`src/rtl/riscy_pkg.sv`:
```
// Shared types and default sizes for the RAM arbiter slice.
package riscy_pkg;

  localparam int unsigned DEF_ADR_SIZE = 5;
  localparam int unsigned DEF_DAT_SIZE = 8;

  typedef enum logic [1:0] {
    StIdle,
    StSetup,
    StAccess,
    StDone
  } arb_state_e;

endpackage

```
`src/rtl/rr_pick2.sv`:
```
// Two-way round-robin pick: a lone eligible request wins outright, a tie goes
// to the requester that was not served last.
module rr_pick2 (
  input  logic [1:0] REQ,
  input  logic       LAST,
  input  logic [1:0] EXCL,
  output logic [1:0] PICK
);

  logic [1:0] eligible;

  always_comb begin
    eligible = REQ & ~EXCL;
    PICK     = 2'b00;
    unique case (eligible)
      2'b01:   PICK = 2'b01;
      2'b10:   PICK = 2'b10;
      2'b11:   PICK = LAST ? 2'b01 : 2'b10;
      default: PICK = 2'b00;
    endcase
  end

endmodule

```
`src/rtl/ram_arb.sv`:
```
// Two-requester arbiter for a single shared asynchronous RAM. Each access runs
// IDLE -> SETUP -> ACCESS -> DONE, with back-to-back hand-over from DONE.
module ram_arb
  import riscy_pkg::*;
#(
  parameter int unsigned ADR_SIZE = DEF_ADR_SIZE,
  parameter int unsigned DAT_SIZE = DEF_DAT_SIZE
) (
  input  logic                  CLK,
  input  logic                  RST,
  input  logic [1:0]            REQ,
  input  logic [1:0]            WE,
  input  logic [2*ADR_SIZE-1:0] ADR_IN,
  input  logic [2*DAT_SIZE-1:0] WD_IN,
  output logic [1:0]            GNT,
  output logic [1:0]            ACK,
  output logic [DAT_SIZE-1:0]   RD_DATA,
  output logic                  RAM_CS,
  output logic                  RAM_OE,
  output logic [ADR_SIZE-1:0]   RAM_ADR,
  output logic [DAT_SIZE-1:0]   RAM_WD,
  output logic                  RAM_WD_EN,
  input  logic [DAT_SIZE-1:0]   RAM_RD,
  output logic                  BUSY
);

  arb_state_e          state_q, state_d;
  logic [1:0]          gnt_q, gnt_d;
  logic                last_q, last_d;
  logic                we_q, we_d;
  logic [ADR_SIZE-1:0] adr_q, adr_d;
  logic [DAT_SIZE-1:0] wd_q, wd_d;
  logic [DAT_SIZE-1:0] rd_q, rd_d;

  logic [1:0]          pick;
  logic [1:0]          excl;
  logic                sel_we;
  logic [ADR_SIZE-1:0] sel_adr;
  logic [DAT_SIZE-1:0] sel_wd;
  logic                ram_cycle;

  // In DONE the requester just served is masked so the other side gets the slot.
  assign excl = (state_q == StDone) ? gnt_q : 2'b00;

  rr_pick2 u_pick (
    .REQ  (REQ),
    .LAST (last_q),
    .EXCL (excl),
    .PICK (pick)
  );

  always_comb begin
    sel_we  = pick[1] ? WE[1] : WE[0];
    sel_adr = pick[1] ? ADR_IN[ADR_SIZE +: ADR_SIZE] : ADR_IN[0 +: ADR_SIZE];
    sel_wd  = pick[1] ? WD_IN[DAT_SIZE +: DAT_SIZE] : WD_IN[0 +: DAT_SIZE];
  end

  always_comb begin
    state_d = state_q;
    gnt_d   = gnt_q;
    last_d  = last_q;
    we_d    = we_q;
    adr_d   = adr_q;
    wd_d    = wd_q;
    rd_d    = rd_q;
    unique case (state_q)
      StIdle, StDone: begin
        if (pick != 2'b00) begin
          state_d = StSetup;
          gnt_d   = pick;
          we_d    = sel_we;
          adr_d   = sel_adr;
          wd_d    = sel_wd;
        end else begin
          state_d = StIdle;
          gnt_d   = 2'b00;
        end
      end
      StSetup: begin
        state_d = StAccess;
      end
      StAccess: begin
        state_d = StDone;
        last_d  = gnt_q[1];
        if (!we_q) begin
          rd_d = RAM_RD;
        end
      end
      default: begin
        state_d = StIdle;
        gnt_d   = 2'b00;
      end
    endcase
  end

  always_ff @(posedge CLK or negedge RST) begin
    if (!RST) begin
      state_q <= StIdle;
      gnt_q   <= 2'b00;
      last_q  <= 1'b1;
      we_q    <= 1'b0;
      adr_q   <= '0;
      wd_q    <= '0;
      rd_q    <= '0;
    end else begin
      state_q <= state_d;
      gnt_q   <= gnt_d;
      last_q  <= last_d;
      we_q    <= we_d;
      adr_q   <= adr_d;
      wd_q    <= wd_d;
      rd_q    <= rd_d;
    end
  end

  // Strobes decode straight from registered state so reset reaches them at once.
  always_comb begin
    ram_cycle = (state_q == StSetup) || (state_q == StAccess);
    BUSY      = (state_q != StIdle);
    GNT       = gnt_q;
    ACK       = (state_q == StDone) ? gnt_q : 2'b00;
    RAM_CS    = ~ram_cycle;
    RAM_OE    = ram_cycle & ~we_q;
    RAM_WD_EN = (state_q == StAccess) & we_q;
    RAM_ADR   = adr_q;
    RAM_WD    = wd_q;
    RD_DATA   = rd_q;
  end

endmodule

```
`config.mk`:
```
export PLATFORM = asap7
export DESIGN_NAME = ram_arb
export DESIGN_NICKNAME = d
export VERILOG_FILES = /design/src/rtl/riscy_pkg.sv /design/src/rtl/rr_pick2.sv /design/src/rtl/ram_arb.sv
export SDC_FILE = /design/constraint.sdc
export NUM_CORES = 1
export LEC_CHECK = 0
export BUFFER_PORTS_ARGS = -buffer_cell BUFx2_ASAP7_75t_R
export CAP_MARGIN = 20
export CORE_ASPECT_RATIO = 1.4
export CORE_MARGIN = 1
export CORE_UTILIZATION = 50
export CORNER = TC
export CTS_CLUSTER_DIAMETER = 15
export DETAILED_ROUTE_END_ITERATION = 10
export PLACE_DENSITY_LB_ADDON = 0.25
export SLEW_MARGIN = 20
export SYNTH_ARGS = -nofsm -noshare
export SYNTH_HDL_FRONTEND = slang
export SYNTH_HIERARCHICAL = 1
export SYNTH_MINIMUM_KEEP_SIZE = 0
export SYNTH_SLANG_ARGS = --single-unit
```
`constraint.sdc`:
```
# times in ps, capacitances in fF
create_clock -name CLK -period 654 [get_ports CLK]
set_clock_uncertainty 20 [all_clocks]
set_input_delay 196.2 -clock CLK [delete_from_list [all_inputs] [get_ports CLK]]
set_output_delay 196.2 -clock CLK [all_outputs]
set_load 2 [all_outputs]
```
After elaboration in Yosys (flattened, before gate mapping)
Index checks and enable logic that the tools add are counted.
- bitwise logic cells: 6
- muxes and demuxes: 9
- reductions and logical operators: 7
- eq/ne operators: 6
- operators by type and width (operator ; number):
    case mux 2 bit (3 select lines) ; 2
    == test 2 bit (second input constant) ; 4
    two-way mux 8 bit ; 1
    two-way mux 2 bit ; 3
    two-way mux 5 bit ; 1
    == test 2 x 1 -> 1 bit (second input constant) ; 2
    AND reduction 2 bit ; 2
    nonzero test 2 bit ; 2
    bitwise AND 1 bit ; 2
    bitwise AND 2 bit ; 1
    zero test 2 bit ; 1
    two-way mux 1 bit ; 2
    NOT 1 bit ; 2
    NOT 2 bit ; 1
    OR reduction 2 bit ; 1
    logical OR 1 bit ; 1
- bits in registers: 27
- output and inout port bits: 29
- bits of input ports: 40

Logic depth before layout (Yosys ltp)
Gate-level depths: netlist (run 1).
- depth in word-level cells: 9
- mapped depth: 10
- mapped depth without buffers: 8

By module
The synthesis (run 1) kept the hierarchy.
- by module, submodules not included (module ; seq. area each (µm²) ; instances ; area an instance (µm²) ; cells an instance):
    ram_arb ; 10.235 ; 1 ; 20.864 ; 157
    rr_pick2 ; 0.000 ; 1 ; 0.539 ; 6

Least setup slack after synthesis (run 1)
Ideal clock, no wire load.
- path type: input to register
- start point: input REQ[0]
- end point: register adr_q[0], in the netlist RAM_ADR[0]
- path slack: 256.6 ps
- buffers on the path: 1
- data arrival time: 358.6 ps
- required time: 615.2 ps
- cell stages on the path: 6
- cell sequence: AND3x1 -> NOR2x1 -> OR2x2 -> NAND2x1 -> BUFx3 -> OA21x2
- word-level cells in the longest chain between the ends: 5
- elaborated cells on any way between the ends: 8
- ends and longest elaborated chain (element ; RTL line ; source):
    from (decl) ; ram_arb.sv:11 ; input logic [1:0] REQ,
    bitwise AND 2 bit * ; rr_pick2.sv:13 ; eligible = REQ & ~EXCL;
    == test 2 bit / == test 2 x 1 -> 1 bit (equally long branches) ; rr_pick2.sv:15 ; unique case (eligible)
    case mux 2 bit (3 select lines) * ; rr_pick2.sv:15 ;
    via pick[1] ; ram_arb.sv:35 ; logic [1:0] pick;
    nonzero test 2 bit ; ram_arb.sv:68 ; if (pick != 2'b00) begin
    AND reduction 2 bit (no source line) ; n/a ;
    to (signal assigned) ; ram_arb.sv:110 ; adr_q <= adr_d;
    to (decl) ; ram_arb.sv:31 ; logic [ADR_SIZE-1:0] adr_q, adr_d;
The timed path passes the listed nets; every way through them passes the cells marked *.
A chain may end at the register's enable or synchronous reset.

Worst setup path in the final report (run 1)
- start point: register state_q[0]
- end point: output RAM_OE
- word-level cells in the longest chain between the ends: 3
- elaborated cells on any way between the ends: 4
- ends and longest elaborated chain (element ; RTL line ; source):
    from (decl) ; ram_arb.sv:27 ; arb_state_e state_q, state_d;
    from (signal assigned) ; ram_arb.sv:98 ; state_q <= StIdle;
    from (signal assigned) ; ram_arb.sv:106 ; state_q <= state_d;
    == test 2 x 1 -> 1 bit / == test 2 bit (equally long branches) ; ram_arb.sv:118 ; ram_cycle = (state_q == StSetup) || (state_q == StAccess);
    logical OR 1 bit * ; ram_arb.sv:118 ;
    bitwise AND 1 bit * ; ram_arb.sv:123 ; RAM_OE = ram_cycle & ~we_q;
    to (decl) ; ram_arb.sv:19 ; output logic RAM_OE,
Mark *: on every way between the ends. The rest lies on a longest branch, timed or not.

==> results of run 1 <==
-- state kept, by name (all words and copies together) (netlist names) --
signal	cells
we_q	1
RD_DATA	8
GNT	2
RAM_ADR	5
state_q	2
RAM_WD	8
last_q	1
-- routing by layer --
layer / vias up / global-route usage, % / wire [um] / share of wire [%]
M7: - / 0 / 0 / 0
M6: 0 / 0 / 0 / 0
M5: 0 / 3.91 / 34 / 8.0
M4: 37 / 3.29 / 46 / 11
M3: 115 / 14.7 / 209 / 49
M2: 817 / 12.5 / 133 / 31
M1: 672 / - / - / -
-- Yosys cell counts (all sizes together) --
library cell / instances / area (um2)
DFFASRHQN: 27 / 10.2
INV: 33 / 1.46
NOR2: 2 / 0.175
OA21: 15 / 1.53
AND3: 2 / 0.175
AND4: 8 / 0.816
BUF: 9 / 1.02
AO21: 39 / 3.41
TIEHI: 1 / 0.0437
OA211: 1 / 0.117
XNOR2: 1 / 0.175
AND2: 16 / 1.40
OR2: 1 / 0.0875
OR3: 3 / 0.262
NAND2: 5 / 0.496
-- area by class of cell --
class                      instances  area [um2]
clock buffer                       4       0.423
fill                             244        12.7
inverter                          33        1.46
multi-input combinational         93        8.65
sequential                        27        10.2
tap                               56        1.63
tie                               27        1.18
timing repair buffer              68        4.96
-- cells by family after synthesis --
logic type,count (synthesis),synth area share [%]
compound gates,55,23.6
xor+xnor,1,0.817
buf+inv,42,11.6
flops,27,47.8
other cells,1,0.204
simple gates,37,15.9
-- placed cells by master, fill, tap and decap left out --
master,instances
AND2x2,16
AND3x1,2
AND4x1,8
AO21x1,39
BUFx10,1
BUFx2,71
DFFASRHQNx1,27
INVx1,32
INVx2,1
NAND2x1,4
NAND2x2,1
NOR2x1,2
OA211x2,1
OA21x2,15
OR2x2,1
OR3x1,3
TIEHIx1,27
XNOR2x1,1
-- path summary, 6_finish.rpt --
path	start	end	slack (ps)	depth (start not counted)
min reg2reg	RD_DATA[2]	RD_DATA[2]	47	2
max in group asynchronous	RST	last_q	423	1
min	RD_DATA[2]	RD_DATA[2]	47	2
min in group asynchronous	RST	RD_DATA[6]	133	1
max	state_q[0]	RAM_OE	125	3
max reg2reg	state_q[0]	RAM_WD[7]	210	8
-- through the flow --
step           instances  hold slack [ps]  util (%)  power [uW]
6_report             308             47.1      69.2         312
3_5_place_dp         304             49.8      68.2         290
3_3_place_gp         304             49.6      68.2         288
4_1_cts              308             47.5      69.2         315
5_1_grt              308             51.1      69.2         324
2_1_floorplan        189             57.1         -         264
-- worst max-delay path: cells and delay by family, from the launching register on --
family / cells / cell delay (ps)
XOR/XNOR: 1 / 86
flip-flops: 1 / 115
AND/OR/NAND/NOR: 1 / 25
buffers and inverters: 1 / 28
-- where the power goes --
group | switching [uW] | total [uW] | internal, uW
combinational | 92.8 | 183 | 90.6
clock | 14.2 | 25.4 | 11.2
sequential | 15.5 | 103 | 87.9
==> run metrics, run 1 <==
drt pass-1 iters=3; pre-CTS WS=170 ps; post-route setup TNS=0 ps; fin nets=293; Yosys reg bits=27; synthesis-to-layout area growth=33.3%; CP endpoint kind=primary output; Yosys warnings=33; slowest cell delay on critical path=115 ps; Avg Vias per Cell=5.33; synthesized cell area=21.4 um2; Post-CTS Setup Bufs=0; # resized after CTS=0; clk sinks=27; share of layout cells above drive strength 1=42.5%; DP Area=28.1 um2; Hold Path Class=reg -> reg; Final Hold Vio Count=0; Crit path required time=438 ps; starting density of the core=51.9%; clock buffer count from CTS=3; Die ar.=73.3 um2; Die Ht=9.74 um; arrival time of the worst setup path=312 ps; synthesized instance count=163; Avg Cell Area, Syn=0.131 um2; static leakage=0.0187 uW; Overflow after GRT=0; register area share after synthesis=47.8%; Netlist cell types=20; CP cell instances=XNOR2x1 > NOR2x1 > BUFx2; Final min period=529 ps; max-capacitance violation count=0; maximum fanout along the worst path=20; CP Class=reg -> out; latest clock arrival within the worst-skew pair=51 ps; Via Count=1641; Fmax=1.89 GHz; Bufs on Longest Clock Path=2; slew margin rel.=56.1%; residual DRC count=0; CTS tree=built; Max VDD drop=5370 uV; Reg clk slew, reported paths=44 ps; type of origin of the critical path=register; Power Dens Cells=10900 mW/mm2; Layout Cell Area excl Fill=28.5 um2; port bufs=68; Worst-Margin Slew=140 ps; die extent in x=7.53 um; slowest CP cell=DFFASRHQNx1; final wirelength=423 um; CORE AREA=41.2 um2; Routability Congestion=0.499; all-layer global routing usage=7.03%; I/O Pins=69; clk root buf=BUFx2; setup violators final=0; PnR worst setup slack=125 ps; first-pass GRT wire length=688 um; # hold bufs at CTS=0; Routed Antenna Nets=0; row cnt=28; CTS H-tree lvls=1; vias in the first global route=1685; final slew viol count=0; DRT iter0 DRCs=32; Final Cycle Share=80.8%; DP Wirelength=345 um; routed len/inst=1.37 um; pin count of the biggest net entering global routing=28; status=complete, no violations; # diodes=0; RSZ-0062 raised after global routing=false
(Power assumes the default switching activity.)
==> run 2, diff against run 1 <==
--- a/config.mk
+++ b/config.mk
@@ -9,7 +9,7 @@
 export CAP_MARGIN = 20
 export CORE_ASPECT_RATIO = 1.4
 export CORE_MARGIN = 1
-export CORE_UTILIZATION = 50
+export CORE_UTILIZATION = 49
 export CORNER = TC
 export CTS_CLUSTER_DIAMETER = 15
 export DETAILED_ROUTE_END_ITERATION = 10
==> constraint.sdc (replaced) <==
# times in ps, capacitances in fF
create_clock -name CLK -period 490 [get_ports CLK]
set_clock_uncertainty 20 [all_clocks]
set_input_delay 147 -clock CLK [delete_from_list [all_inputs] [get_ports CLK]]
set_output_delay 147 -clock CLK [all_outputs]
set_load 2 [all_outputs]
==> run 2 against run 1 <==
Total power up 32%. Combinational power grew 37%. Worst setup slack got worse by 86 ps. Register-to-register slack worse by 100 ps. Largest cell class unchanged. Die area increased by 1.6%. Clock-buffer cell count stayed put. Sequential share of layout area fell by 0.055 points.
==> run metrics, run 2 (synthesis gave the netlist of run 1 again) <==
final slew viol count=0 (unchanged); Max VDD drop=5860 uV (+9.2%); Hold Path Class=reg -> reg; arrival time of the worst setup path=284 ps (-28 ps); row cnt=28 (unchanged); Die ar.=74.5 um2 (+1.6%); clk sinks=27 (unchanged); Crit path required time=323 ps (-115 ps); Routed Antenna Nets=0 (unchanged); Bufs on Longest Clock Path=2 (unchanged); Final min period=451 ps; die extent in x=7.59 um (+0.74%); Die Ht=9.82 um (+0.80%); latest clock arrival within the worst-skew pair=50 ps (about the same); DP Wirelength=349 um (+1.1%); slowest CP cell=DFFASRHQNx1; synthesis-to-layout area growth=33.5%; DRT iter0 DRCs=17 (-47%); post-route setup TNS=0 ps (unchanged); # diodes=0 (unchanged); CTS H-tree lvls=1 (unchanged); setup violators final=0 (unchanged); Final Non-Filler Cells=310 (+0.65%); starting density of the core=51.4% (-0.51 points); Power Dens Cells=14400 mW/mm2 (+32%); CP endpoint kind=primary output; routed len/inst=1.39 um (+1.5%); clk root buf=BUFx2; Final Hold Vio Count=0 (unchanged); Routability Congestion=0.490 (-1.8%); commonest non-fill, non-tap cell in the layout=BUFx2; I/O Pins=69 (unchanged); max-capacitance violation count=0 (unchanged); # resized after CTS=0 (unchanged); # fillers=248 (+1.6%); clock buffer count from CTS=3 (unchanged); slowest cell delay on critical path=96 ps (-19 ps); share of layout cells above drive strength 1=42.9% (+0.45 points); CTS tree=built; area occupied by multi-input gates=8.65 um2 (unchanged); final wirelength=432 um (+2.1%); fin nets=295 (+0.68%); pin count of the biggest net entering global routing=28 (unchanged); residual DRC count=0 (unchanged); most frequent cells in the layout=72 x BUFx2, 39 x AO21x1, 32 x INVx1; Reg clk slew, reported paths=42 ps (-2 ps); static leakage=0.0187 uW (-0.14%); # hold bufs at CTS=0 (unchanged); all-layer global routing usage=7.32% (+0.29 points); FF/Latch Area=10.2 um2 (unchanged); type of origin of the critical path=register; CORE AREA=41.6 um2 (+0.99%); status=complete, no violations; Post-CTS Setup Bufs=0 (unchanged); Final Cycle Share=92.1%; Via Count=1691 (+3.0%); Overflow after GRT=0 (unchanged); maximum fanout along the worst path=20 (unchanged); drt pass-1 iters=2 (-1); port bufs=68 (unchanged); slew margin rel.=55.1% (-1.0 points); vias in the first global route=1709 (+1.4%); RSZ-0062 raised after global routing=false; Worst-Margin Slew=144 ps (+3.28 ps); DP Cell Count=306 (+0.66%); CP Class=reg -> out; first-pass GRT wire length=713 um (+3.6%); Avg Vias per Cell=5.45 (+2.4%); Fmax=2.22 GHz; CP cell instances=XNOR2x1 > NOR2x1 > BUFx2
[run 2: critical path: cells and delay by family (launching register included)]
kind                   cells  cell delay [ps]
flip-flops                 1               96
buffers and inverters      1               28
XOR/XNOR                   1               81
AND/OR/NAND/NOR            1               26
[run 2: power by group]
group | internal, uW | total (uW) | switching (uW)
Combinational | 123 | 251 | 128
Clock | 8.37 | 26.4 | 18.0
Sequential | 117 | 135 | 17.5
[run 2: final cells by class]
type                       count  area share [%]
clock buffer                   4            1.02
inverter                      33            5.10
multi-input combinational     93            30.3
sequential                    27            35.8
tap                           56            5.71
tie                           27            4.13
timing repair buffer          70            18.0
[run 2: per-stage QoR]
step / hold WS, ps / cell area (um2) / power (uW) / util (%) / setup slack [ps]
2_1_floorplan: 57.1 / 22.5 / 353 / - / 116
3_3_place_gp: 49.7 / 28.3 / 388 / 67.9 / 94.5
3_5_place_dp: 49.8 / 28.3 / 390 / 67.9 / 91.7
4_1_cts: 47.6 / 28.6 / 416 / 68.6 / 37.1
5_1_grt: 50.6 / 28.6 / 430 / 68.6 / 22.4
6_report: 47.2 / 28.6 / 412 / 68.6 / 38.9
[run 2: routing by layer]
layer	global-route usage (%)	wire, um	vias to the layer above
M1	-	-	675
M2	12.7	128	855
M3	14.7	205	117
M4	4.12	57	44
M5	4.59	41	0
M6	0	0	0
M7	0	0	-
[run 2: final timing paths]
path                            start          to  slack [ps]  cells after the start
min                        RD_DATA[5]  RD_DATA[5]          47                      2
max reg2reg                state_q[0]   RAM_WD[1]         108                      7
max                        state_q[0]      RAM_OE          39                      3
max in group asynchronous         RST      last_q         303                      1
min in group asynchronous         RST  RD_DATA[3]          85                      1
min reg2reg                RD_DATA[5]  RD_DATA[5]          47                      2
==> run 3, diff against run 2 <==
--- a/config.mk
+++ b/config.mk
@@ -13,7 +13,7 @@
 export CORNER = TC
 export CTS_CLUSTER_DIAMETER = 15
 export DETAILED_ROUTE_END_ITERATION = 10
-export PLACE_DENSITY_LB_ADDON = 0.25
+export PLACE_DENSITY = 0.81
 export SLEW_MARGIN = 20
 export SYNTH_ARGS = -nofsm -noshare
 export SYNTH_HDL_FRONTEND = slang
==> run 3 against run 2 <==
Final cell count rose by 0.32%. Total power rose by 2.6%. Critical path depth did not move. Utilization rose by 0.53 points. Clock power rose by 28%. Flip-flop and latch count did not move. Critical endpoint is now RAM_WD_EN. Largest power group unchanged.
==> run metrics, run 3 (synthesis gave the netlist of run 1 again) <==
row cnt=28 (unchanged); Final Cycle Share=85.9% (-6.1 points); Final Hold Vio Count=0 (unchanged); Fmax=2.37 GHz (+7.1%); clk sinks=27 (unchanged); clk root buf=BUFx2; CORE AREA=41.6 um2 (unchanged); DP Wirelength=351 um (+0.63%); starting density of the core=51.4% (unchanged); Reg clk slew, reported paths=45 ps (+3 ps); die extent in x=7.59 um (unchanged); M2 Wirelength=130 um (+1.6%); Worst setup endpoint=RAM_WD_EN; type of origin of the critical path=register; # diodes=0 (unchanged); port bufs=68 (unchanged); Overflow after GRT=0 (unchanged); worst r2r path cells=7 (unchanged); commonest non-fill, non-tap cell in the layout=BUFx2; final slew viol count=0 (unchanged); Power Dens Cells=14700 mW/mm2 (+1.8%); slew margin rel.=63.6% (+8.5 points); share of layout cells above drive strength 1=43.1% (+0.22 points); CTS tree=built; Bufs on Longest Clock Path=2 (unchanged); I/O Pins=69 (unchanged); clock buffer count from CTS=3 (unchanged); residual DRC count=0 (unchanged); Die Ht=9.82 um (unchanged); CP Class=reg -> out; DR WL M3=213 um (+3.9%); Hold Path Class=reg -> reg; most frequent cells in the layout=71 x BUFx2, 39 x AO21x1, 32 x INVx1; Worst-Margin Slew=117 ps (-27.1 ps); WHS Path Cells=2 (unchanged); RSZ-0062 raised after global routing=false; Post-CTS Setup Bufs=0 (unchanged); reg-to-reg slack, setup=115 ps (+7 ps); all-layer global routing usage=7.21% (-0.11 points); static leakage=0.0190 uW (+1.8%); CP endpoint kind=primary output; Routed Antenna Nets=0 (unchanged); fin nets=296 (+0.34%); Final min period=421 ps (-30.0 ps); Worst R2R Start=state_q[1]; final wirelength=423 um (-2.1%); DR WL M4=41 um (-28%); Die ar.=74.5 um2 (unchanged); maximum fanout along the worst path=11 (-45%); Avg Vias per Cell=5.23 (-4.0%); DRT iter0 DRCs=42 (+25); RR Endpoint=RAM_ADR[1]; drt pass-1 iters=4 (+2); Via Count=1628 (-3.7%); setup violators final=0 (unchanged); pin count of the biggest net entering global routing=28 (unchanged); CTS H-tree lvls=1 (unchanged); status=complete, no violations; worst hold slack=47.2 ps (-0.00350 ps); vias in the first global route=1731 (+1.3%); first-pass GRT wire length=714 um (+0.14%); arrival time of the worst setup path=254 ps (-30 ps); latest clock arrival within the worst-skew pair=51 ps (+2 ps); DP Area=28.4 um2 (+0.31%); # resized after CTS=0 (unchanged); Layout Cell Area excl Fill=28.8 um2 (+0.77%); Routability Congestion=0.491 (+0.29%); pre-CTS WS=93.8 ps (+2.09 ps); max-capacitance violation count=0 (unchanged); PnR worst setup slack=68.9 ps (+30.0 ps); Crit path required time=323 ps (about the same); Max VDD drop=6560 uV (+12%); post-route setup TNS=0 ps (unchanged); synthesis-to-layout area growth=34.5%; # hold bufs at CTS=0 (unchanged); CP Launch Point=state_q[1]; routed len/inst=1.36 um (-2.4%)
## run 3: cell type report
class                           instances  area, um2
Tie cell                               27       1.18
Sequential cell                        27       10.2
Fill cell                             250       12.8
Multi-Input combinational cell         93       8.65
Inverter                               33       1.46
Clock buffer                            4      0.423
Tap cell                               56       1.63
Timing Repair Buffer                   71       5.22
## run 3: metal layers
metal	global-route usage, %	vias up	share of wire [%]
M4	3.08	36	9.7
M6	0	0	0
M3	15.2	90	50
M2	12.4	824	31
M1	-	678	-
M7	0	-	0
M5	4.54	0	9.0
## run 3: report_power, final
| group | total, uW | internal (uW) | switching [uW] |
|---|---|---|---|
| logic | 255 | 126 | 130 |
| registers | 134 | 117 | 16.3 |
| clock network | 33.9 | 14.9 | 19.0 |
## run 3: metrics by stage
| stage | total power, uW | cells | utilization [%] |
|---|---|---|---|
| 4_1_cts | 426 | 311 | 69.2 |
| 2_1_floorplan | 353 | 189 | - |
| 3_5_place_dp | 394 | 307 | 68.1 |
| 5_1_grt | 441 | 311 | 69.2 |
| 6_report | 423 | 311 | 69.2 |
| 3_3_place_gp | 391 | 307 | 68.1 |
## run 3: worst max-delay path, stage by stage (launching register included)
cell and delay, ps:
DFFASRHQNx1 90, INVx1 54, AND3x1 37, BUFx2 22
## run 3: worst min-delay path by stage
stage / startpoint / to
after global routing: RD_DATA[3] / RD_DATA[3]
after floorplan: RD_DATA[0] / RD_DATA[0]
after global placement: RD_DATA[5] / RD_DATA[5]
after detailed placement: RD_DATA[0] / RD_DATA[0]
final: RD_DATA[4] / RD_DATA[4]
after CTS: RD_DATA[4] / RD_DATA[4]
